--- src/rtl/br_update_queue_if.sv ---
// Bundle between the two branch-resolution lanes and the branch_unit update port.
// master = execute-stage side, slave = br_update_queue.
interface br_update_queue_if #(
  parameter int DEPTH = 4
);
  localparam int CW = $clog2(DEPTH) + 1;

  logic          i_l0_en;
  logic          i_l0_valid;
  logic          i_l0_taken;
  logic [31:0]   i_l0_pc;
  logic [31:0]   i_l0_target;
  logic          i_l1_en;
  logic          i_l1_valid;
  logic          i_l1_taken;
  logic [31:0]   i_l1_pc;
  logic [31:0]   i_l1_target;
  logic          o_br_update_en;
  logic          o_br_update_valid;
  logic          o_br_update_taken;
  logic [31:0]   o_br_update_pc;
  logic [31:0]   o_br_update_target;
  logic          o_ready;
  logic          o_overflow;
  logic [CW-1:0] o_count;

  modport master (
    output i_l0_en, i_l0_valid, i_l0_taken, i_l0_pc, i_l0_target,
    output i_l1_en, i_l1_valid, i_l1_taken, i_l1_pc, i_l1_target,
    input  o_br_update_en, o_br_update_valid, o_br_update_taken,
    input  o_br_update_pc, o_br_update_target, o_ready, o_overflow, o_count
  );

  modport slave (
    input  i_l0_en, i_l0_valid, i_l0_taken, i_l0_pc, i_l0_target,
    input  i_l1_en, i_l1_valid, i_l1_taken, i_l1_pc, i_l1_target,
    output o_br_update_en, o_br_update_valid, o_br_update_taken,
    output o_br_update_pc, o_br_update_target, o_ready, o_overflow, o_count
  );
endinterface

--- src/rtl/br_update_queue.sv ---
// Two-lane in-order branch-resolution queue feeding branch_unit's single update port.
// Optional same-cycle bypass on an empty queue: define BR_UPDATE_BYPASS_EN.
module br_update_queue #(
  parameter int DEPTH = 4
) (
  input  logic               i_clk,
  input  logic               i_rst_n,
  br_update_queue_if.slave   io_brIf
);
  localparam int PW = $clog2(DEPTH);
  localparam int CW = PW + 1;
  localparam logic [CW:0]   DEPTH_W = (CW+1)'(DEPTH);
  localparam logic [CW:0]   ONE_W   = (CW+1)'(1);
  localparam logic [CW:0]   TWO_W   = (CW+1)'(2);
  localparam logic [CW-1:0] READY_MAX = CW'(DEPTH - 2);

  logic          r_valid  [DEPTH];
  logic          r_taken  [DEPTH];
  logic [31:0]   r_pc     [DEPTH];
  logic [31:0]   r_target [DEPTH];
  logic [PW-1:0] r_rdPtr;
  logic [PW-1:0] r_wrPtr;
  logic [CW-1:0] r_count;
  logic          r_overflow;

  logic          w_pop;
  logic          w_bypass;
  logic          w_store0;
  logic          w_store1;
  logic          w_acc0;
  logic          w_acc1;
  logic          w_drop;
  logic [CW:0]   w_free;
  logic [PW-1:0] w_wrAddr1;

  assign w_pop = (r_count != '0);

`ifdef BR_UPDATE_BYPASS_EN
  assign w_bypass = (r_count == '0) && (io_brIf.i_l0_en || io_brIf.i_l1_en);
`else
  assign w_bypass = 1'b0;
`endif

  // A bypassed lane is consumed directly and never takes a storage slot.
  assign w_store0 = io_brIf.i_l0_en && !w_bypass;
  assign w_store1 = io_brIf.i_l1_en && !(w_bypass && !io_brIf.i_l0_en);

  // Slots free at the next edge count the head leaving; lane 0 wins the last slot.
  assign w_free    = DEPTH_W - {1'b0, r_count} + {{CW{1'b0}}, w_pop};
  assign w_acc0    = w_store0 && (w_free >= ONE_W);
  assign w_acc1    = w_store1 && (w_acc0 ? (w_free >= TWO_W) : (w_free >= ONE_W));
  assign w_drop    = (w_store0 && !w_acc0) || (w_store1 && !w_acc1);
  assign w_wrAddr1 = r_wrPtr + PW'(w_acc0);

  always_ff @(posedge i_clk or negedge i_rst_n) begin
    if (!i_rst_n) begin
      for (int i = 0; i < DEPTH; i++) begin
        r_valid[i]  <= 1'b0;
        r_taken[i]  <= 1'b0;
        r_pc[i]     <= '0;
        r_target[i] <= '0;
      end
      r_rdPtr    <= '0;
      r_wrPtr    <= '0;
      r_count    <= '0;
      r_overflow <= 1'b0;
    end else begin
      if (w_acc0) begin
        r_valid[r_wrPtr]  <= io_brIf.i_l0_valid;
        r_taken[r_wrPtr]  <= io_brIf.i_l0_taken;
        r_pc[r_wrPtr]     <= io_brIf.i_l0_pc;
        r_target[r_wrPtr] <= io_brIf.i_l0_target;
      end
      if (w_acc1) begin
        r_valid[w_wrAddr1]  <= io_brIf.i_l1_valid;
        r_taken[w_wrAddr1]  <= io_brIf.i_l1_taken;
        r_pc[w_wrAddr1]     <= io_brIf.i_l1_pc;
        r_target[w_wrAddr1] <= io_brIf.i_l1_target;
      end
      r_wrPtr <= r_wrPtr + PW'(w_acc0) + PW'(w_acc1);
      if (w_pop) begin
        r_rdPtr <= r_rdPtr + PW'(1);
      end
      r_count <= r_count + CW'(w_acc0) + CW'(w_acc1) - CW'(w_pop);
      if (w_drop) begin
        r_overflow <= 1'b1;
      end
    end
  end

  always_comb begin
    io_brIf.o_br_update_en     = 1'b0;
    io_brIf.o_br_update_valid  = 1'b0;
    io_brIf.o_br_update_taken  = 1'b0;
    io_brIf.o_br_update_pc     = '0;
    io_brIf.o_br_update_target = '0;
    if (w_bypass) begin
      io_brIf.o_br_update_en = 1'b1;
      if (io_brIf.i_l0_en) begin
        io_brIf.o_br_update_valid  = io_brIf.i_l0_valid;
        io_brIf.o_br_update_taken  = io_brIf.i_l0_taken;
        io_brIf.o_br_update_pc     = io_brIf.i_l0_pc;
        io_brIf.o_br_update_target = io_brIf.i_l0_target;
      end else begin
        io_brIf.o_br_update_valid  = io_brIf.i_l1_valid;
        io_brIf.o_br_update_taken  = io_brIf.i_l1_taken;
        io_brIf.o_br_update_pc     = io_brIf.i_l1_pc;
        io_brIf.o_br_update_target = io_brIf.i_l1_target;
      end
    end else if (w_pop) begin
      io_brIf.o_br_update_en     = 1'b1;
      io_brIf.o_br_update_valid  = r_valid[r_rdPtr];
      io_brIf.o_br_update_taken  = r_taken[r_rdPtr];
      io_brIf.o_br_update_pc     = r_pc[r_rdPtr];
      io_brIf.o_br_update_target = r_target[r_rdPtr];
    end
  end

  assign io_brIf.o_ready    = (r_count <= READY_MAX);
  assign io_brIf.o_overflow = r_overflow;
  assign io_brIf.o_count    = r_count;

endmodule

--- src/flat_wrapper.sv ---
// flat-port wrapper written by rule: the top's interface ports become plain ports
module br_update_queue_flat 
#(
  parameter int DEPTH = 4
)
  (i_clk, i_rst_n, io_brIf_i_l0_en, io_brIf_i_l0_valid, io_brIf_i_l0_taken, io_brIf_i_l0_pc, io_brIf_i_l0_target, io_brIf_i_l1_en, io_brIf_i_l1_valid, io_brIf_i_l1_taken, io_brIf_i_l1_pc, io_brIf_i_l1_target, io_brIf_o_br_update_en, io_brIf_o_br_update_valid, io_brIf_o_br_update_taken, io_brIf_o_br_update_pc, io_brIf_o_br_update_target, io_brIf_o_ready, io_brIf_o_overflow, io_brIf_o_count);
  br_update_queue_if #(.DEPTH(DEPTH)) io_brIf_i ();
  input  logic i_clk;
  input  logic i_rst_n;
  input wire logic [$bits(io_brIf_i.i_l0_en)-1:0] io_brIf_i_l0_en;
  input wire logic [$bits(io_brIf_i.i_l0_valid)-1:0] io_brIf_i_l0_valid;
  input wire logic [$bits(io_brIf_i.i_l0_taken)-1:0] io_brIf_i_l0_taken;
  input wire logic [$bits(io_brIf_i.i_l0_pc)-1:0] io_brIf_i_l0_pc;
  input wire logic [$bits(io_brIf_i.i_l0_target)-1:0] io_brIf_i_l0_target;
  input wire logic [$bits(io_brIf_i.i_l1_en)-1:0] io_brIf_i_l1_en;
  input wire logic [$bits(io_brIf_i.i_l1_valid)-1:0] io_brIf_i_l1_valid;
  input wire logic [$bits(io_brIf_i.i_l1_taken)-1:0] io_brIf_i_l1_taken;
  input wire logic [$bits(io_brIf_i.i_l1_pc)-1:0] io_brIf_i_l1_pc;
  input wire logic [$bits(io_brIf_i.i_l1_target)-1:0] io_brIf_i_l1_target;
  output wire logic [$bits(io_brIf_i.o_br_update_en)-1:0] io_brIf_o_br_update_en;
  output wire logic [$bits(io_brIf_i.o_br_update_valid)-1:0] io_brIf_o_br_update_valid;
  output wire logic [$bits(io_brIf_i.o_br_update_taken)-1:0] io_brIf_o_br_update_taken;
  output wire logic [$bits(io_brIf_i.o_br_update_pc)-1:0] io_brIf_o_br_update_pc;
  output wire logic [$bits(io_brIf_i.o_br_update_target)-1:0] io_brIf_o_br_update_target;
  output wire logic [$bits(io_brIf_i.o_ready)-1:0] io_brIf_o_ready;
  output wire logic [$bits(io_brIf_i.o_overflow)-1:0] io_brIf_o_overflow;
  output wire logic [$bits(io_brIf_i.o_count)-1:0] io_brIf_o_count;
  assign io_brIf_i.i_l0_en = io_brIf_i_l0_en;
  assign io_brIf_i.i_l0_valid = io_brIf_i_l0_valid;
  assign io_brIf_i.i_l0_taken = io_brIf_i_l0_taken;
  assign io_brIf_i.i_l0_pc = io_brIf_i_l0_pc;
  assign io_brIf_i.i_l0_target = io_brIf_i_l0_target;
  assign io_brIf_i.i_l1_en = io_brIf_i_l1_en;
  assign io_brIf_i.i_l1_valid = io_brIf_i_l1_valid;
  assign io_brIf_i.i_l1_taken = io_brIf_i_l1_taken;
  assign io_brIf_i.i_l1_pc = io_brIf_i_l1_pc;
  assign io_brIf_i.i_l1_target = io_brIf_i_l1_target;
  assign io_brIf_o_br_update_en = io_brIf_i.o_br_update_en;
  assign io_brIf_o_br_update_valid = io_brIf_i.o_br_update_valid;
  assign io_brIf_o_br_update_taken = io_brIf_i.o_br_update_taken;
  assign io_brIf_o_br_update_pc = io_brIf_i.o_br_update_pc;
  assign io_brIf_o_br_update_target = io_brIf_i.o_br_update_target;
  assign io_brIf_o_ready = io_brIf_i.o_ready;
  assign io_brIf_o_overflow = io_brIf_i.o_overflow;
  assign io_brIf_o_count = io_brIf_i.o_count;
  br_update_queue #(.DEPTH(DEPTH)) u_core (.i_clk(i_clk), .i_rst_n(i_rst_n), .io_brIf(io_brIf_i));
endmodule
--- config.mk ---
export PLATFORM = ihp-sg13g2
export DESIGN_NAME = br_update_queue_flat
export DESIGN_NICKNAME = d
export VERILOG_FILES = /design/src/rtl/br_update_queue_if.sv /design/src/rtl/br_update_queue.sv /design/src/flat_wrapper.sv
export SDC_FILE = /design/constraint.sdc
export NUM_CORES = 1
export LEC_CHECK = 0
export ABC_AREA = 0
export BUFFER_PORTS_ARGS = -buffer_cell sg13g2_buf_2
export CORE_ASPECT_RATIO = 0.5
export CORE_UTILIZATION = 44
export DETAILED_ROUTE_END_ITERATION = 7
export PLACE_DENSITY = 0.72
export SLEW_MARGIN = 20
export SYNTH_ARGS = -nofsm -noshare
export SYNTH_HDL_FRONTEND = slang
export SYNTH_SLANG_ARGS = --single-unit
--- constraint.sdc ---
create_clock -name i_clk -period 1.84 [get_ports i_clk]
set_clock_uncertainty 0.15 [all_clocks]
set_input_delay 0 -clock i_clk [delete_from_list [all_inputs] [get_ports i_clk]]
set_output_delay 0 -clock i_clk [all_outputs]
set_load 0.03 [all_outputs]
--- ihp-sg13g2_excerpts/config.mk ---
# Excerpt of ihp-sg13g2/config.mk
# The design's config.mk overrides what is set with ?=.
export DONT_USE_CELLS += \
sg13g2_lgcp_1 \
sg13g2_sighold \
sg13g2_slgcp_1 \
sg13g2_dfrbp_2
export CORE_MARGIN ?= 17.5
export PLACE_DENSITY ?= 0.65
export MIN_ROUTING_LAYER    ?= Metal2
export MAX_ROUTING_LAYER    ?= Metal5
--- ihp-sg13g2_excerpts/tech.lef ---
# Excerpt of ihp-sg13g2/lef/sg13g2_tech.lef
LAYER Metal2
  TYPE ROUTING ;
  DIRECTION VERTICAL ;
  PITCH 0.48 ;
  WIDTH 0.20 ;
END Metal2
LAYER Metal3
  TYPE ROUTING ;
  DIRECTION HORIZONTAL ;
  PITCH 0.42 ;
  WIDTH 0.20 ;
END Metal3
LAYER Metal4
  TYPE ROUTING ;
  DIRECTION VERTICAL ;
  PITCH 0.48 ;
  WIDTH 0.20 ;
END Metal4
LAYER Metal5
  TYPE ROUTING ;
  DIRECTION HORIZONTAL ;
  PITCH 0.42 ;
  WIDTH 0.20 ;
END Metal5
# Excerpt of ihp-sg13g2/lef/sg13g2_stdcell.lef
SITE CoreSite
  CLASS CORE ;
  SIZE 0.48 BY 3.78 ;
END CoreSite
--- ihp-sg13g2_excerpts/setRC.tcl ---
# Excerpt of ihp-sg13g2/setRC.tcl
# kohm/um and pF/um, for estimates until the routed wires are extracted.
set_layer_rc -layer Metal2 -resistance 2.53519E-03 -capacitance 1.69121E-04
set_layer_rc -layer Metal3 -resistance 1.54329E-03 -capacitance 1.82832E-04
set_layer_rc -layer Metal4 -resistance 6.31424E-04 -capacitance 1.66454E-04
set_layer_rc -layer Metal5 -resistance 6.84051E-04 -capacitance 8.57431E-05
set_wire_rc -signal -resistance 2.07259E-03 -capacitance 1.73072E-04
set_wire_rc -clock -resistance 2.48603E-03 -capacitance 1.44812E-04
--- ihp-sg13g2_excerpts/cells.lib ---
/* Excerpt of the cell library that the flow read, with its values unchanged. Cells: for some kinds
   of gate, the type with the most instances after synthesis (run 1). Some cells of the worst setup
   path after synthesis (run 1) are included. Some of that path's arcs have their delay table, with
   only the index points near the path's slews and loads. Other cells, attributes and tables are
   omitted. */
/* ihp-sg13g2/lib/sg13g2_stdcell_typ_1p20V_25C.lib */
library (sg13g2_stdcell_typ_1p20V_25C) {
  delay_model : table_lookup;
  capacitive_load_unit (1,pf);
  leakage_power_unit : "1pW";
  time_unit : "1ns";
  voltage_unit : "1V";
  nom_temperature : 25;
  nom_voltage : 1.2;
  operating_conditions (sg13g2_stdcell_typ_1p20V_25C) {
    process : 1;
    temperature : 25;
    voltage : 1.2;
  }
  lu_table_template (TIMING_DELAY_7x7ds1) {
    variable_1 : input_net_transition;
    variable_2 : total_output_net_capacitance;
  }
  cell (sg13g2_and3_1) {
    area : 12.7008;
    pin (X) {
      direction : "output";
      function : "(A*B*C)";
      max_capacitance : 0.3;
      timing () {
        related_pin : "B";
        timing_sense : positive_unate;
        timing_type : combinational;
        cell_fall (TIMING_DELAY_7x7ds1) {
          index_1 ("0.0966, 0.174");
          index_2 ("0.001, 0.0234, 0.039");
          values ( \
            "0.102498, 0.161188, 0.196473", \
            "0.126763, 0.187159, 0.222501" \
          );
        }
      }
    }
    pin (A) {
      direction : "input";
      capacitance : 0.00253572;
      rise_capacitance : 0.0025286;
      fall_capacitance : 0.00254283;
    }
    pin (B) {
      direction : "input";
      capacitance : 0.00251441;
      rise_capacitance : 0.00255653;
      fall_capacitance : 0.00247229;
    }
    pin (C) {
      direction : "input";
      capacitance : 0.00252248;
      rise_capacitance : 0.00257661;
      fall_capacitance : 0.00246835;
    }
  }
  cell (sg13g2_buf_8) {
    area : 23.5872;
    pin (X) {
      direction : "output";
      function : "A";
      max_capacitance : 2.4;
      timing () {
        related_pin : "A";
        timing_sense : positive_unate;
        timing_type : combinational;
        cell_rise (TIMING_DELAY_7x7ds1) {
          index_1 ("0.0186, 0.0966");
          index_2 ("0.001, 0.1872");
          values ( \
            "0.0558704, 0.128711", \
            "0.0936785, 0.167695" \
          );
        }
      }
    }
    pin (A) {
      direction : "input";
      capacitance : 0.00856578;
      rise_capacitance : 0.00870885;
      fall_capacitance : 0.00842272;
    }
  }
  cell (sg13g2_dfrbpq_1) {
    area : 48.9888;
    cell_leakage_power : 510.516;
    pin (Q) {
      direction : "output";
      function : "IQ";
      max_capacitance : 0.3;
      timing () {
        related_pin : "CLK";
        timing_sense : non_unate;
        timing_type : rising_edge;
        cell_rise (TIMING_DELAY_7x7ds1) {
          index_1 ("0.0186, 0.0966");
          index_2 ("0.0234, 0.039");
          values ( \
            "0.221556, 0.264872", \
            "0.259702, 0.303134" \
          );
        }
      }
    }
    pin (CLK) {
      direction : "input";
      capacitance : 0.00276968;
      rise_capacitance : 0.00296935;
      fall_capacitance : 0.00253673;
    }
    pin (D) {
      direction : "input";
      capacitance : 0.00141962;
      rise_capacitance : 0.00140953;
      fall_capacitance : 0.00142972;
    }
    pin (RESET_B) {
      direction : "input";
      capacitance : 0.00508666;
      rise_capacitance : 0.00509659;
      fall_capacitance : 0.00507838;
    }
    ff (IQ,IQN) {
      clear : "RESET_B'";
      clocked_on : "CLK";
      next_state : "D";
    }
  }
  cell (sg13g2_inv_1) {
    area : 5.4432;
    cell_leakage_power : 63.0032;
    pin (Y) {
      direction : "output";
      function : "!(A)";
      max_capacitance : 0.3;
    }
    pin (A) {
      direction : "input";
      capacitance : 0.00286745;
      rise_capacitance : 0.0029192;
      fall_capacitance : 0.00281571;
    }
  }
  cell (sg13g2_nand2_1) {
    area : 7.2576;
    cell_leakage_power : 81.2456;
    pin (Y) {
      direction : "output";
      function : "!(A*B)";
      max_capacitance : 0.3;
    }
    pin (A) {
      direction : "input";
      capacitance : 0.00288593;
      rise_capacitance : 0.00292764;
      fall_capacitance : 0.00284422;
    }
    pin (B) {
      direction : "input";
      capacitance : 0.00297812;
      rise_capacitance : 0.00309603;
      fall_capacitance : 0.0028602;
    }
  }
  cell (sg13g2_nand3b_1) {
    area : 12.7008;
    pin (Y) {
      direction : "output";
      function : "!(!A_N*B*C)";
      max_capacitance : 0.3;
      timing () {
        related_pin : "C";
        timing_sense : negative_unate;
        timing_type : combinational;
        cell_fall (TIMING_DELAY_7x7ds1) {
          index_1 ("0.0186, 0.0966");
          index_2 ("0.001, 0.0234");
          values ( \
            "0.0602347, 0.196311", \
            "0.0852217, 0.226951" \
          );
        }
      }
    }
    pin (A_N) {
      direction : "input";
      capacitance : 0.00222256;
      rise_capacitance : 0.00225252;
      fall_capacitance : 0.00219259;
    }
    pin (B) {
      direction : "input";
      capacitance : 0.00297309;
      rise_capacitance : 0.00307879;
      fall_capacitance : 0.00286738;
    }
    pin (C) {
      direction : "input";
      capacitance : 0.00298984;
      rise_capacitance : 0.00311115;
      fall_capacitance : 0.00286853;
    }
  }
  cell (sg13g2_nor4_2) {
    area : 21.7728;
    pin (Y) {
      direction : "output";
      function : "!(A+B+C+D)";
      max_capacitance : 0.6;
      timing () {
        related_pin : "B";
        timing_sense : negative_unate;
        timing_type : combinational;
        cell_rise (TIMING_DELAY_7x7ds1) {
          index_1 ("0.0186, 0.0966");
          index_2 ("0.001, 0.0468");
          values ( \
            "0.106402, 0.381209", \
            "0.131772, 0.407908" \
          );
        }
      }
    }
    pin (A) {
      direction : "input";
      capacitance : 0.00575888;
      rise_capacitance : 0.00569235;
      fall_capacitance : 0.0058254;
    }
    pin (B) {
      direction : "input";
      capacitance : 0.00571716;
      rise_capacitance : 0.00569981;
      fall_capacitance : 0.0057345;
    }
    pin (C) {
      direction : "input";
      capacitance : 0.00567206;
      rise_capacitance : 0.00570015;
      fall_capacitance : 0.00564397;
    }
    pin (D) {
      direction : "input";
      capacitance : 0.00553397;
      rise_capacitance : 0.00571868;
      fall_capacitance : 0.00534926;
    }
  }
  cell (sg13g2_o21ai_1) {
    area : 9.072;
    cell_leakage_power : 126.64;
    pin (Y) {
      direction : "output";
      function : "!((A1+A2)*B1)";
      max_capacitance : 0.3;
      timing () {
        related_pin : "A2";
        timing_sense : negative_unate;
        timing_type : combinational;
        cell_fall (TIMING_DELAY_7x7ds1) {
          index_1 ("0.0186, 0.0966");
          index_2 ("0.001, 0.0234");
          values ( \
            "0.0393224, 0.133673", \
            "0.0625656, 0.168741" \
          );
        }
      }
    }
    pin (A1) {
      direction : "input";
      capacitance : 0.00337155;
      rise_capacitance : 0.00346418;
      fall_capacitance : 0.00327892;
    }
    pin (A2) {
      direction : "input";
      capacitance : 0.0033406;
      rise_capacitance : 0.00352754;
      fall_capacitance : 0.00315366;
    }
    pin (B1) {
      direction : "input";
      capacitance : 0.00320963;
      rise_capacitance : 0.00329962;
      fall_capacitance : 0.00311964;
    }
  }
  cell (sg13g2_or2_1) {
    area : 9.072;
    pin (X) {
      direction : "output";
      function : "(A+B)";
      max_capacitance : 0.3;
      timing () {
        related_pin : "B";
        timing_sense : positive_unate;
        timing_type : combinational;
        cell_rise (TIMING_DELAY_7x7ds1) {
          index_1 ("0.0966, 0.174, 0.3294");
          index_2 ("0.001, 0.0234, 0.039");
          values ( \
            "0.0863646, 0.152687, 0.196159", \
            "0.107793, 0.174958, 0.218268", \
            "0.137422, 0.208057, 0.251153" \
          );
        }
      }
    }
    pin (A) {
      direction : "input";
      capacitance : 0.00246875;
      rise_capacitance : 0.0024593;
      fall_capacitance : 0.00247819;
    }
    pin (B) {
      direction : "input";
      capacitance : 0.00229712;
      rise_capacitance : 0.00234896;
      fall_capacitance : 0.00224527;
    }
  }
}
# [Word-level counts from Yosys, hierarchy flattened]
# Index checks and enable logic that the tools add are counted.
[classes] addsub=8 mul=0 div_mod_pow=0 n_lt_le_gt_ge=8 eq_ne=0 n_shift=0 mux=42 bitwise=3 n_reduce_logical=10
[ops] cell="$bwmux W128" count=4
[ops] cell="$mux W128" count=4
[ops] cell="$mux W32" count=8
[ops] cell="$bmux W32 S2" count=2
[ops] cell="$demux W32 S2" count=2
[ops] cell="$bwmux W4" count=4
[ops] cell="$mux W4" count=4
[ops] cell="$mux W1" count=10
[ops] cell="$ge A3 B3 Y1 const B" count=3
[ops] cell="$not A2 Y3" count=3
[ops] cell="$add A3 B1 Y3" count=2
[ops] cell="$logic_and A1 B1 Y1" count=6
[ops] cell="$lt A3 B1 Y1 const B" count=2
[ops] cell="$add A2 B1 Y2" count=2
[ops] cell="$add A4 B1 Y4" count=1
[ops] cell="$bmux W1 S2" count=2
[ops] cell="$demux W1 S2" count=2
[ops] cell="$ge A4 B1 Y1 const B" count=1
[ops] cell="$ge A4 B2 Y1 const B" count=1
[ops] cell="$sub A3 B3 Y4 const A" count=1
[ops] cell="$le A3 B2 Y1 const B" count=1
[ops] cell="$reduce_bool A3 Y1" count=1
[ops] cell="$sub A3 B1 Y3" count=1
[ops] cell="$add A2 B1 Y2 const B" count=1
[ops] cell="2 further kinds" count=3
[word_totals] ff_bits=272 latch_bits=0 mem_bits_rw=0 rom_bits=0 wordCells=91 memories=0

# [Logic depth before layout (Yosys ltp)]
# Gate-level depths: netlist (run 1).
[depth] depth_word=12 depth_mapped=10 depth_no_buf=5

# [Worst setup path after synthesis (run 1)]
# OpenSTA, ideal clock, no wires.
[synth_path] path_type="register -> register" from="register u_core.r_count[2] (netlist: u_core.io_brIf.o_count[2])" to="register u_core.r_pc[118] (netlist name)" t_arrival_ps=1284 required_time_ps=1568 slack_ps=284 stages_incl_launch_ff=11 cell_sequence="dfrbpq_1 buf_4 nand3b_1 and3_1 buf_2 nor4_2 or2_1 buf_1 buf_8 buf_8 o21ai_1"
[synth_via] elab_chain_len=12 elab_cells_between_ends=18
[synth_rtl] element="start, declared" line="br_update_queue.sv:23" rtl="logic [CW-1:0] r_count;"
[synth_rtl] element="start signal, assigned" line="br_update_queue.sv:84" rtl="r_count <= r_count + CW'(w_acc0) + CW'(w_acc1) - CW'(w_pop);"
[synth_rtl] element="$sub A3 B3 Y4 or $reduce_bool A3 Y1 (tied branches)" line="br_update_queue.sv:49, br_update_queue.sv:36"
[synth_rtl] element="$add A4 B1 Y4 (*)" line="br_update_queue.sv:49" rtl="assign w_free = DEPTH_W - {1'b0, r_count} + {{CW{1'b0}}, w_pop};"
[synth_rtl] element="$ge A4 B1 Y1" line="br_update_queue.sv:50, br_update_queue.sv:51"
[synth_rtl] element="$logic_and A1 B1 Y1" line="br_update_queue.sv:50" rtl="assign w_acc0 = w_store0 && (w_free >= ONE_W);"
[synth_rtl] element="$add A2 B1 Y2" line="br_update_queue.sv:53" rtl="assign w_wrAddr1 = r_wrPtr + PW'(w_acc0);"
[synth_rtl] element="$not A2 Y3 (not written as such)" line="br_update_queue.sv:77" rtl="r_pc[w_wrAddr1] <= io_brIf.i_l1_pc;"
[synth_rtl] element="$ge A3 B3 Y1 (not written as such) or $lt A3 B1 Y1 (tied branches)" line="br_update_queue.sv:77"
[synth_rtl] element="$logic_and A1 B1 Y1 (not written as such)" line="br_update_queue.sv:77"
[synth_rtl] element="$mux W32 (not written as such)" line="br_update_queue.sv:77"
[synth_rtl] element="$demux W32 S2" line="br_update_queue.sv:77"
[synth_rtl] element="$bwmux W128" line="br_update_queue.sv:77"
[synth_rtl] element="$mux W128 (*)" line="br_update_queue.sv:74" rtl="if (w_acc1) begin"
[synth_rtl] element="end signal, assigned by index" line="br_update_queue.sv:71" rtl="r_pc[r_wrPtr] <= io_brIf.i_l0_pc;"
[synth_rtl] element="end signal, assigned by index" line="br_update_queue.sv:77"
[synth_rtl] element="end, declared" line="br_update_queue.sv:19" rtl="logic [31:0] r_pc [DEPTH];"
# Mark *: on every way between the ends. The rest lies on a longest branch, timed or not.
# A chain may end at the register's enable or synchronous reset.

# [Worst setup path in the final report (run 1)]
[layout_path] from="register u_core.r_count[0] (netlist: u_core.io_brIf.o_count[0])" to="register u_core.r_target[57] (netlist name)"
[layout_via] elab_chain_len=12 elab_cells_between_ends=18
[layout_rtl] element="$sub A3 B3 Y4 or $reduce_bool A3 Y1 (tied branches)" line="br_update_queue.sv:49, br_update_queue.sv:36"
[layout_rtl] element="$add A4 B1 Y4 (*)" line="br_update_queue.sv:49"
[layout_rtl] element="$ge A4 B1 Y1" line="br_update_queue.sv:50, br_update_queue.sv:51"
[layout_rtl] element="$logic_and A1 B1 Y1" line="br_update_queue.sv:50"
[layout_rtl] element="$add A2 B1 Y2" line="br_update_queue.sv:53"
[layout_rtl] element="$not A2 Y3 (not written as such)" line="br_update_queue.sv:78" rtl="r_target[w_wrAddr1] <= io_brIf.i_l1_target;"
[layout_rtl] element="$ge A3 B3 Y1 (not written as such) or $lt A3 B1 Y1 (tied branches)" line="br_update_queue.sv:78"
[layout_rtl] element="$logic_and A1 B1 Y1 (not written as such)" line="br_update_queue.sv:78"
[layout_rtl] element="$mux W32 (not written as such)" line="br_update_queue.sv:78"
[layout_rtl] element="$demux W32 S2" line="br_update_queue.sv:78"
[layout_rtl] element="$bwmux W128" line="br_update_queue.sv:78"
[layout_rtl] element="$mux W128 (*)" line="br_update_queue.sv:74"
[layout_rtl] element="end signal, assigned by index" line="br_update_queue.sv:72" rtl="r_target[r_wrPtr] <= io_brIf.i_l0_target;"
[layout_rtl] element="end signal, assigned by index" line="br_update_queue.sv:78"
[layout_rtl] element="end, declared" line="br_update_queue.sv:20" rtl="logic [31:0] r_target [DEPTH];"
# Marked as above.

# [Cells and area after synthesis (run 1), for the excerpt's cell types]
[synth_cell_usage] cell_type="dfrbpq_1" count=272 area_um2=13325.0
[synth_cell_usage] cell_type="o21ai_1" count=269 area_um2=2440.4
[synth_cell_usage] cell_type="nand2_1" count=207 area_um2=1502.3
[synth_cell_usage] cell_type="inv_1" count=137 area_um2=745.7
[synth_cell_usage] cell_type="buf_8" count=7 area_um2=165.1
[synth_cell_usage] cell_type="nand3b_1" count=2 area_um2=25.4
[synth_cell_usage] cell_type="or2_1" count=2 area_um2=18.1
[synth_cell_usage] cell_type="nor4_2" count=1 area_um2=21.8
[synth_cell_usage] cell_type="and3_1" count=1 area_um2=12.7
[synth_cell_usage] cell_type="types not in the excerpt (19)" count=560 area_um2=7666.1
[synth_cell_usage] cell_type="all cells" count=1458 area_um2=25922.6

# [Worst setup path after synthesis (run 1), arc by arc]
# OpenSTA, ideal clock, no wires.
[synth_path_start] path_type="register -> register" launch_clk_at_ns=0.0000
[synth_arcs] cell_type="dfrbpq_1" pins="CLK->Q" edges="rise->rise" input_slew_ns=0.0000 output_load_pF=0.0339 cell_delay_ns=0.2415 out_arrival_ns=0.2415
[synth_arcs] cell_type="buf_4" pins="A->X" edges="rise->rise" input_slew_ns=0.1450 output_load_pF=0.0244 cell_delay_ns=0.1508 out_arrival_ns=0.3923
[synth_arcs] cell_type="nand3b_1" pins="C->Y" edges="rise->fall" input_slew_ns=0.0465 output_load_pF=0.0082 cell_delay_ns=0.1134 out_arrival_ns=0.5057
[synth_arcs] cell_type="and3_1" pins="B->X" edges="fall->fall" input_slew_ns=0.1113 output_load_pF=0.0026 cell_delay_ns=0.1112 out_arrival_ns=0.6170
[synth_arcs] cell_type="buf_2" pins="A->X" edges="fall->fall" input_slew_ns=0.0230 output_load_pF=0.0150 cell_delay_ns=0.0820 out_arrival_ns=0.6990
[synth_arcs] cell_type="nor4_2" pins="B->Y" edges="fall->rise" input_slew_ns=0.0361 output_load_pF=0.0096 cell_delay_ns=0.1638 out_arrival_ns=0.8627
[synth_arcs] cell_type="or2_1" pins="B->X" edges="rise->rise" input_slew_ns=0.1454 output_load_pF=0.0023 cell_delay_ns=0.1038 out_arrival_ns=0.9664
[synth_arcs] cell_type="buf_1" pins="A->X" edges="rise->rise" input_slew_ns=0.0252 output_load_pF=0.0140 cell_delay_ns=0.0908 out_arrival_ns=1.0572
[synth_arcs] cell_type="buf_8" pins="A->X" edges="rise->rise" input_slew_ns=0.0666 output_load_pF=0.0560 cell_delay_ns=0.1009 out_arrival_ns=1.1581
[synth_arcs] cell_type="buf_8" pins="A->X" edges="rise->rise" input_slew_ns=0.0428 output_load_pF=0.0353 cell_delay_ns=0.0811 out_arrival_ns=1.2391
[synth_arcs] cell_type="o21ai_1" pins="A2->Y" edges="rise->fall" input_slew_ns=0.0319 output_load_pF=0.0014 cell_delay_ns=0.0452 out_arrival_ns=1.2843
[synth_path_end] t_arrival_ns=1.2843 required_time_ns=1.5679 slack_ns=0.2836

==> results of run 1 <==
how the worst min path moves through the flow:
| stage | start | to | slack (ns) | depth (start not counted) |
|---|---|---|---|---|
| detailed placement | io_brIf_i_l1_target[26] | u_core.r_target[58] | 0.06 | 3 |
| CTS | io_brIf_i_l1_target[14] | u_core.r_target[46] | 0.13 | 4 |
| global route | io_brIf_i_l1_pc[29] | u_core.r_pc[125] | 0.15 | 4 |
| floorplan | i_rst_n | u_core.io_brIf.o_count[0] | -0.05 | 0 |
| global placement | io_brIf_i_l1_target[12] | u_core.r_target[44] | 0.06 | 3 |
| finish | u_core.r_pc[47] | u_core.r_pc[47] | 0.14 | 2 |
critical path: stages, from the launching register on:
cell and delay (ns):
dfrbpq_2 0.21, nand3b_1 0.12, buf_2 0.13, a21o_1 0.11, a22oi_1 0.08, buf_2 0.12
buf_8 0.08, buf_1 0.12, a22oi_1 0.09, dlygate4sd3_1 0.40, o21ai_1 0.04
sequential cells by signal, summed over array words and instances, names as in the netlist:
name,cells
u_core.io_brIf.o_count,3
u_core.r_pc,128
u_core.r_valid,4
u_core.r_target,128
u_core.io_brIf.o_overflow,1
u_core.r_taken,4
u_core.r_rdPtr,2
u_core.r_wrPtr,2
through the flow:
stage | std cells | hold slack (ns) | setup TNS (ns) | power, mW | setup WS [ns]
6_report | 1984 | 0.143 | 0 | 29.9 | 0.0596
5_1_grt | 1984 | 0.147 | -0.0133 | 31.1 | -0.00705
4_1_cts | 1979 | 0.129 | 0 | 29.8 | 0.0215
3_5_place_dp | 1784 | 0.0624 | -0.0936 | 23.8 | -0.0447
3_3_place_gp | 1783 | 0.0609 | 0 | 23.6 | 0.151
2_1_floorplan | 1458 | -0.0530 | 0 | 20.3 | 0.284
per-layer routing:
layer / up-vias / global-route usage [%] / wire [um]
Metal1: 6455 / - / -
Metal2: 6349 / 28.0 / 35000
Metal3: 668 / 14.7 / 25100
Metal4: 4 / 0.579 / 4420
Metal5: - / 0 / 18
cell usage in the layout, fill, tap and decap left out, types with 3 or more instances in the layout:
cell	instances
mux4_1	66
a21oi_1	4
dfrbpq_1	270
buf_8	14
a22oi_1	136
nor2_1	5
and3_2	3
buf_16	50
dlygate4sd3_1	144
xnor2_1	3
nor2b_1	68
buf_4	6
a21o_1	133
buf_1	178
nand2_1	207
o21ai_1	269
inv_1	137
nand3_1	7
buf_2	265
layout make-up:
| cell class | instances | area (sq um) | area share [%] |
|---|---|---|---|
| Sequential cell | 272 | 13300 | 39.8 |
| Inverter | 137 | 746 | 2.23 |
| Multi-Input combinational cell | 918 | 10700 | 31.9 |
| Timing Repair Buffer | 608 | 6510 | 19.4 |
| Clock buffer | 49 | 2220 | 6.64 |
where the power goes:
group / total [mW] / switching, mW / internal, mW
clock network: 5.72 / 1.85 / 3.87
logic: 11.1 / 5.78 / 5.35
registers: 13.1 / 1.03 / 12.0
kinds of logic (layout without fill, tap and decap cells):
kind of cell	count (synthesis)	after routing
AND/OR/NAND/NOR	303	303
buffers and inverters	268	794
multiplexers	67	67
XOR/XNOR	4	4
AO/OA/AOI/OAI	544	544
flip-flops	272	272
timing repair:
action                                 4_1_cts  5_1_grt
gates resized for setup                      1       18
setup endpoints to repair                    6      103
hold buffers                               144        0
setup buffers                                2        5
pin swaps                                    1        3
endpoints found under the hold margin      273        0
==> impl_metrics.py, run 1 <==
metrics = {
    "cts": {
        "ctsRootBufferMaster": "buf_16",
        "clk_pin_slew_ns": 0.03,
        "cts_tree": "done",
        "cts_buffer_depth": 3,
        "htreeDepth": 3,
        "numCtsBuffers": 43,
        "clock-sinks": 272,
        "insertion_delay_ns": 0.26,
    },
    "final_layout": {
        "num-nets-final": 2116,
        "n_fill_cell": 2850,
        "fin_area_sq_mm": 0.0335,
        "diodes": 0,
        "drive_above_1_share_pct": 17.3,
        "area_growth_pct": 29.1,
        "final_core_util_pct": 57.4,
    },
    "yosys": {
        "yosysUniqueCellTypes": 28,
        "synth_simple_gate_area_share_pct": 9.27,
        "syn_inst": 1458,
        "synth_comb_area_leader": "compound AO/OA/AOI/OAI gates",
        "muxShareOfSynthArea_pct": 9.77,
        "synth_area_leaders": "dfrbpq_1 (51%), mux4_1 (9.7%), o21ai_1 (9.4%)",
        "syn_nets": 1594,
        "yosysMostFrequentCell": "dfrbpq_1",
        "netlist_area_sq_mm": 0.0259,
        "ys_ff_latch": 272,
        "synth_area_per_cell_sq_um": 17.8,
        "synth_top_area_share_pct": 51.4,
        "ys_seq_area_share_pct": 51.4,
        "synth_warnings": 1,
        "yosysTopAreaCell": "dfrbpq_1",
        "synth_compound_area_share_pct": 21.9,
        "synthXorXnorAreaFrac_pct": 0.224,
        "synth_ff_type": "dfrbpq_1",
        "synth_top_cells_by_count": "dfrbpq_1 (272), o21ai_1 (269), nand2_1 (207)",
    },
    "floorplan": {
        "die_w_um": 378,
        "taps": 0,
        "die_h_um": 207,
        "initial_core_util_pct": 44.5,
        "core_region_area_sq_mm": 0.0583,
        "dieArea_sq_mm": 0.0782,
        "io_pins": 208,
        "rows": 45,
    },
    "worst_setup_path": {
        "critPathRequiredTime_ns": 1.83,
        "r2r_start": "u_core.io_brIf.o_count[0]",
        "r2r-end": "u_core.r_target[57]",
        "timing.critical_path.to": "u_core.r_target[57]",
        "cp-end-kind": "register",
        "cp.arrival_ns": 1.77,
        "cp_max_fo": 6,
        "crit_type": "reg2reg",
        "r2r_slack_ns": 0.06,
        "r2r_cells": 10,
        "crit_path_start": "u_core.io_brIf.o_count[0]",
        "crit_path_start_kind": "register",
    },
    "sta": {
        "max_freq_ghz": 0.562,
        "worst-slew-pin-transition_ns": 0.325,
        "final-max-slew-violation-count": 0,
        "setup_viol": 0,
        "slew_headroom_pct": 87.0,
        "min_period_over_period_pct": 96.8,
        "hold_viol_final": 0,
        "drv_fanout": 0,
        "min_period_ns": 1.78,
    },
    "detailed_routing": {
        "first_pass_iters": 5,
        "drtIter0Drc": 1075,
        "drc_errors": 0,
        "vias_per_cell": 6.79,
        "wl_um": 64500,
        "avgRoutedWirePerCell_um": 32.5,
        "vias": 13476,
        "ant_nets": 0,
    },
    "pwr": {
        "ir_worst_vdd_mv": 32.9,
        "power.density_mw_per_mm2": 893,
        "cellLeakagePower_nw": 1850,
    },
    "placement": {
        "io_buffers": 207,
        "place_area_sq_mm": 0.0288,
        "gp_routability_congestion": 0.458,
        "hpwl_um": 46800,
    },
    "grt": {
        "globalRoute.totalOverflow": 0,
        "antenna_found_initial": 0,
        "grt_pass1_wl_um": 97500,
        "grt_usage_pct": 10.4,
        "grt_pass1_vias": 13360,
        "grt_max_degree": 9,
    },
    "flow_run": {
        "maxCapViolCount": 0,
    },
    "worst_hold_path": {
        "hold_path.class": "reg2reg",
    },
    "outcome": {
        "status": "completed",
    },
}
Power figures use the tool's default switching activity.
==> inputs of run 2 (changes only) <==
BUFFER_PORTS_ARGS = default   (was -buffer_cell sg13g2_buf_2)
CELL_PAD_IN_SITES_DETAIL_PLACEMENT = 1   (was default)
CELL_PAD_IN_SITES_GLOBAL_PLACEMENT = 1   (was default)
DONT_BUFFER_PORTS = 1   (was default)
PLACE_DENSITY = 0.79   (was 0.72)
==> run 2 against run 1 <==
Effect of this change:
- highest routed layer unchanged
- die area did not move
- the flow now finishes with violations (negative hold slack, max-fanout violations)
- clock power rose by 2%
- largest power group unchanged
- clock-buffer cell count did not move
- critical endpoint is now u_core.r_target[121]
- combinational power rose by 5%
- largest cell class unchanged
==> impl_metrics.py, run 2 (synthesis results as in run 1) <==
metrics = {
    "cts": {
        "clock-sinks": 272,
        "htreeDepth": 3,
        "cts_tree": "done",
        "cts_buffer_depth": 3,
        "numCtsBuffers": 43,
        "ctsRootBufferMaster": "buf_16",
        "clk_pin_slew_ns": 0.03,
        "insertion_delay_ns": 0.27,
    },
    "grt": {
        "grt_pass1_wl_um": 108000,
        "antenna_found_initial": 1,
        "grt_usage_pct": 11.7,
        "grt_pass1_vias": 13247,
        "grt_max_degree": 273,
        "globalRoute.totalOverflow": 0,
    },
    "detailed_routing": {
        "wl_um": 73200,
        "vias_per_cell": 7.50,
        "ant_nets": 0,
        "drc_errors": 0,
        "first_pass_iters": 5,
        "avgRoutedWirePerCell_um": 41.1,
        "drtIter0Drc": 1262,
        "vias": 13364,
    },
    "outcome": {
        "failed_checks": "negative hold slack, max-fanout violations",
        "status": "complete, but fails checks",
    },
    "sta": {
        "min_period_ns": 1.82,
        "final-max-slew-violation-count": 0,
        "setup_viol": 0,
        "min_period_over_period_pct": 98.8,
        "drv_fanout": 1,
        "setup_slack_ns": 0.0217,
        "rsz0062_at_grt": "true",
        "hold_viol_final": 163,
        "worst-slew-pin-transition_ns": 0.488,
        "max_freq_ghz": 0.550,
        "hold_ws_ns": -0.245,
        "slew_headroom_pct": 80.5,
    },
    "floorplan": {
        "io_pins": 208,
        "dieArea_sq_mm": 0.0782,
        "taps": 0,
        "die_w_um": 378,
        "initial_core_util_pct": 44.5,
        "die_h_um": 207,
        "core_region_area_sq_mm": 0.0583,
        "rows": 45,
    },
    "worst_setup_path": {
        "critPathRequiredTime_ns": 1.79,
        "cp_slowest_stage_delay_ns": 0.22,
        "path_cells": "nand3b_1 -> and3_1 -> nor4_2 -> buf_2 -> buf_2 -> buf_2 -> a22oi_1 -> o21ai_1",
        "crit_top_cell": "buf_2",
        "cp.arrival_ns": 1.77,
        "cp_max_fo": 8,
        "r2r_cells": 8,
        "crit_type": "reg2reg",
        "cp-end-kind": "register",
        "cp_slowest_cell": "and3_1",
        "crit_path_start_kind": "register",
    },
    "final_layout": {
        "largestRegisters": "u_core.r_pc x128, u_core.r_target x128",
        "num-nets-final": 1910,
        "drive_above_1_share_pct": 9.84,
        "area_growth_pct": 23.4,
        "final_cell_mix": "dfrbpq_1 (272), o21ai_1 (269), nand2_1 (207), buf_1 (143), dlygate4sd3_1 (139)",
        "mostFrequentLayoutCell": "dfrbpq_1",
    },
    "pwr": {
        "power.density_mw_per_mm2": 961,
        "cellLeakagePower_nw": 1720,
        "finalPower_mw": 30.7,
        "ir_worst_vdd_mv": 11.7,
    },
    "placement": {
        "io_buffers": 0,
        "gp_routability_congestion": 0.486,
        "post-place-ws_ns": 0.0152,
        "hpwl_um": 47800,
    },
    "flow_run": {
        "maxCapViolCount": 0,
    },
    "worst_hold_path": {
        "hold_path.class": "in2async",
    },
}
[run 2: changes by cell type in the layout (fill, tap and decap cells not counted), moves of 2 or more]
| cell | change |
|---|---|
| buf_2 | -209 |
| buf_1 | -35 |
| buf_4 | +29 |
| buf_8 | +15 |
| dlygate4sd3_1 | -5 |
| antennanp | +4 |
| dfrbpq_1 | +2 |
| dfrbpq_2 | -2 |
[run 2: critical path, delay by kind of cell, from the launching register on]
family | cells | cell delay (ns)
flops | 1 | 0.19
buf+inv | 3 | 0.52
simple gates | 3 | 0.61
compound gates | 2 | 0.19
[run 2: cell type report]
class                      instances  area [sq um]
clock buffer                      49          2220
inverter                         137           746
fill                            3639         26300
multi-input combinational        918         10700
antenna                            4          21.8
sequential                       272         13300
timing repair buffer             402          5010
[run 2: worst paths after layout]
| check | from | end | slack (ns) |
|---|---|---|---|
| max | u_core.io_brIf.o_count[1] | u_core.r_target[121] | 0.02 |
| min | i_rst_n | u_core.r_target[25] | -0.24 |
| min in group i_clk | io_brIf_i_l1_en | u_core.r_target[36] | 0.06 |
| min reg2reg | u_core.r_target[56] | u_core.r_target[56] | 0.14 |
| max in group asynchronous | i_rst_n | u_core.r_target[117] | 0.97 |
| max reg2reg | u_core.io_brIf.o_count[1] | u_core.r_target[121] | 0.02 |
[run 2: per-stage QoR]
step / setup TNS (ns) / utilization, % / instances / area (sq um)
floorplan: 0 / - / 1458 / 25900
global placement: 0 / 46.9 / 1582 / 27300
detailed placement: 0 / 46.9 / 1582 / 27300
CTS: 0 / 54.5 / 1766 / 31800
global route: -1.38 / 54.9 / 1782 / 32000
finish: 0 / 54.9 / 1782 / 32000
[run 2: report_power, final]
| group | internal (mW) | switching (mW) | total, mW |
|---|---|---|---|
| logic | 5.65 | 6.04 | 11.7 |
| registers | 12.0 | 1.19 | 13.2 |
| clock network | 3.87 | 1.96 | 5.83 |
| total | 21.6 | 9.19 | 30.7 |
[run 2: what timing repair did]
| item | 4_1_cts | 5_1_grt |
|---|---|---|
| hold buffers | 135 | 4 |
| pin swaps | 0 | 2 |
| endpoints found under the hold margin | 358 | 18 |
| cloned | 0 | 0 |
| setup buffers | 0 | 7 |
| endpoints found under the setup margin | 11 | 168 |
| gates resized for setup | 3 | 29 |
[run 2: per-layer routing]
layer / routed length [um] / GRT usage, %
Metal4: 5210 / 0.777
Metal2: 41100 / 32.7
Metal3: 26900 / 15.4
Metal5: 7 / 0
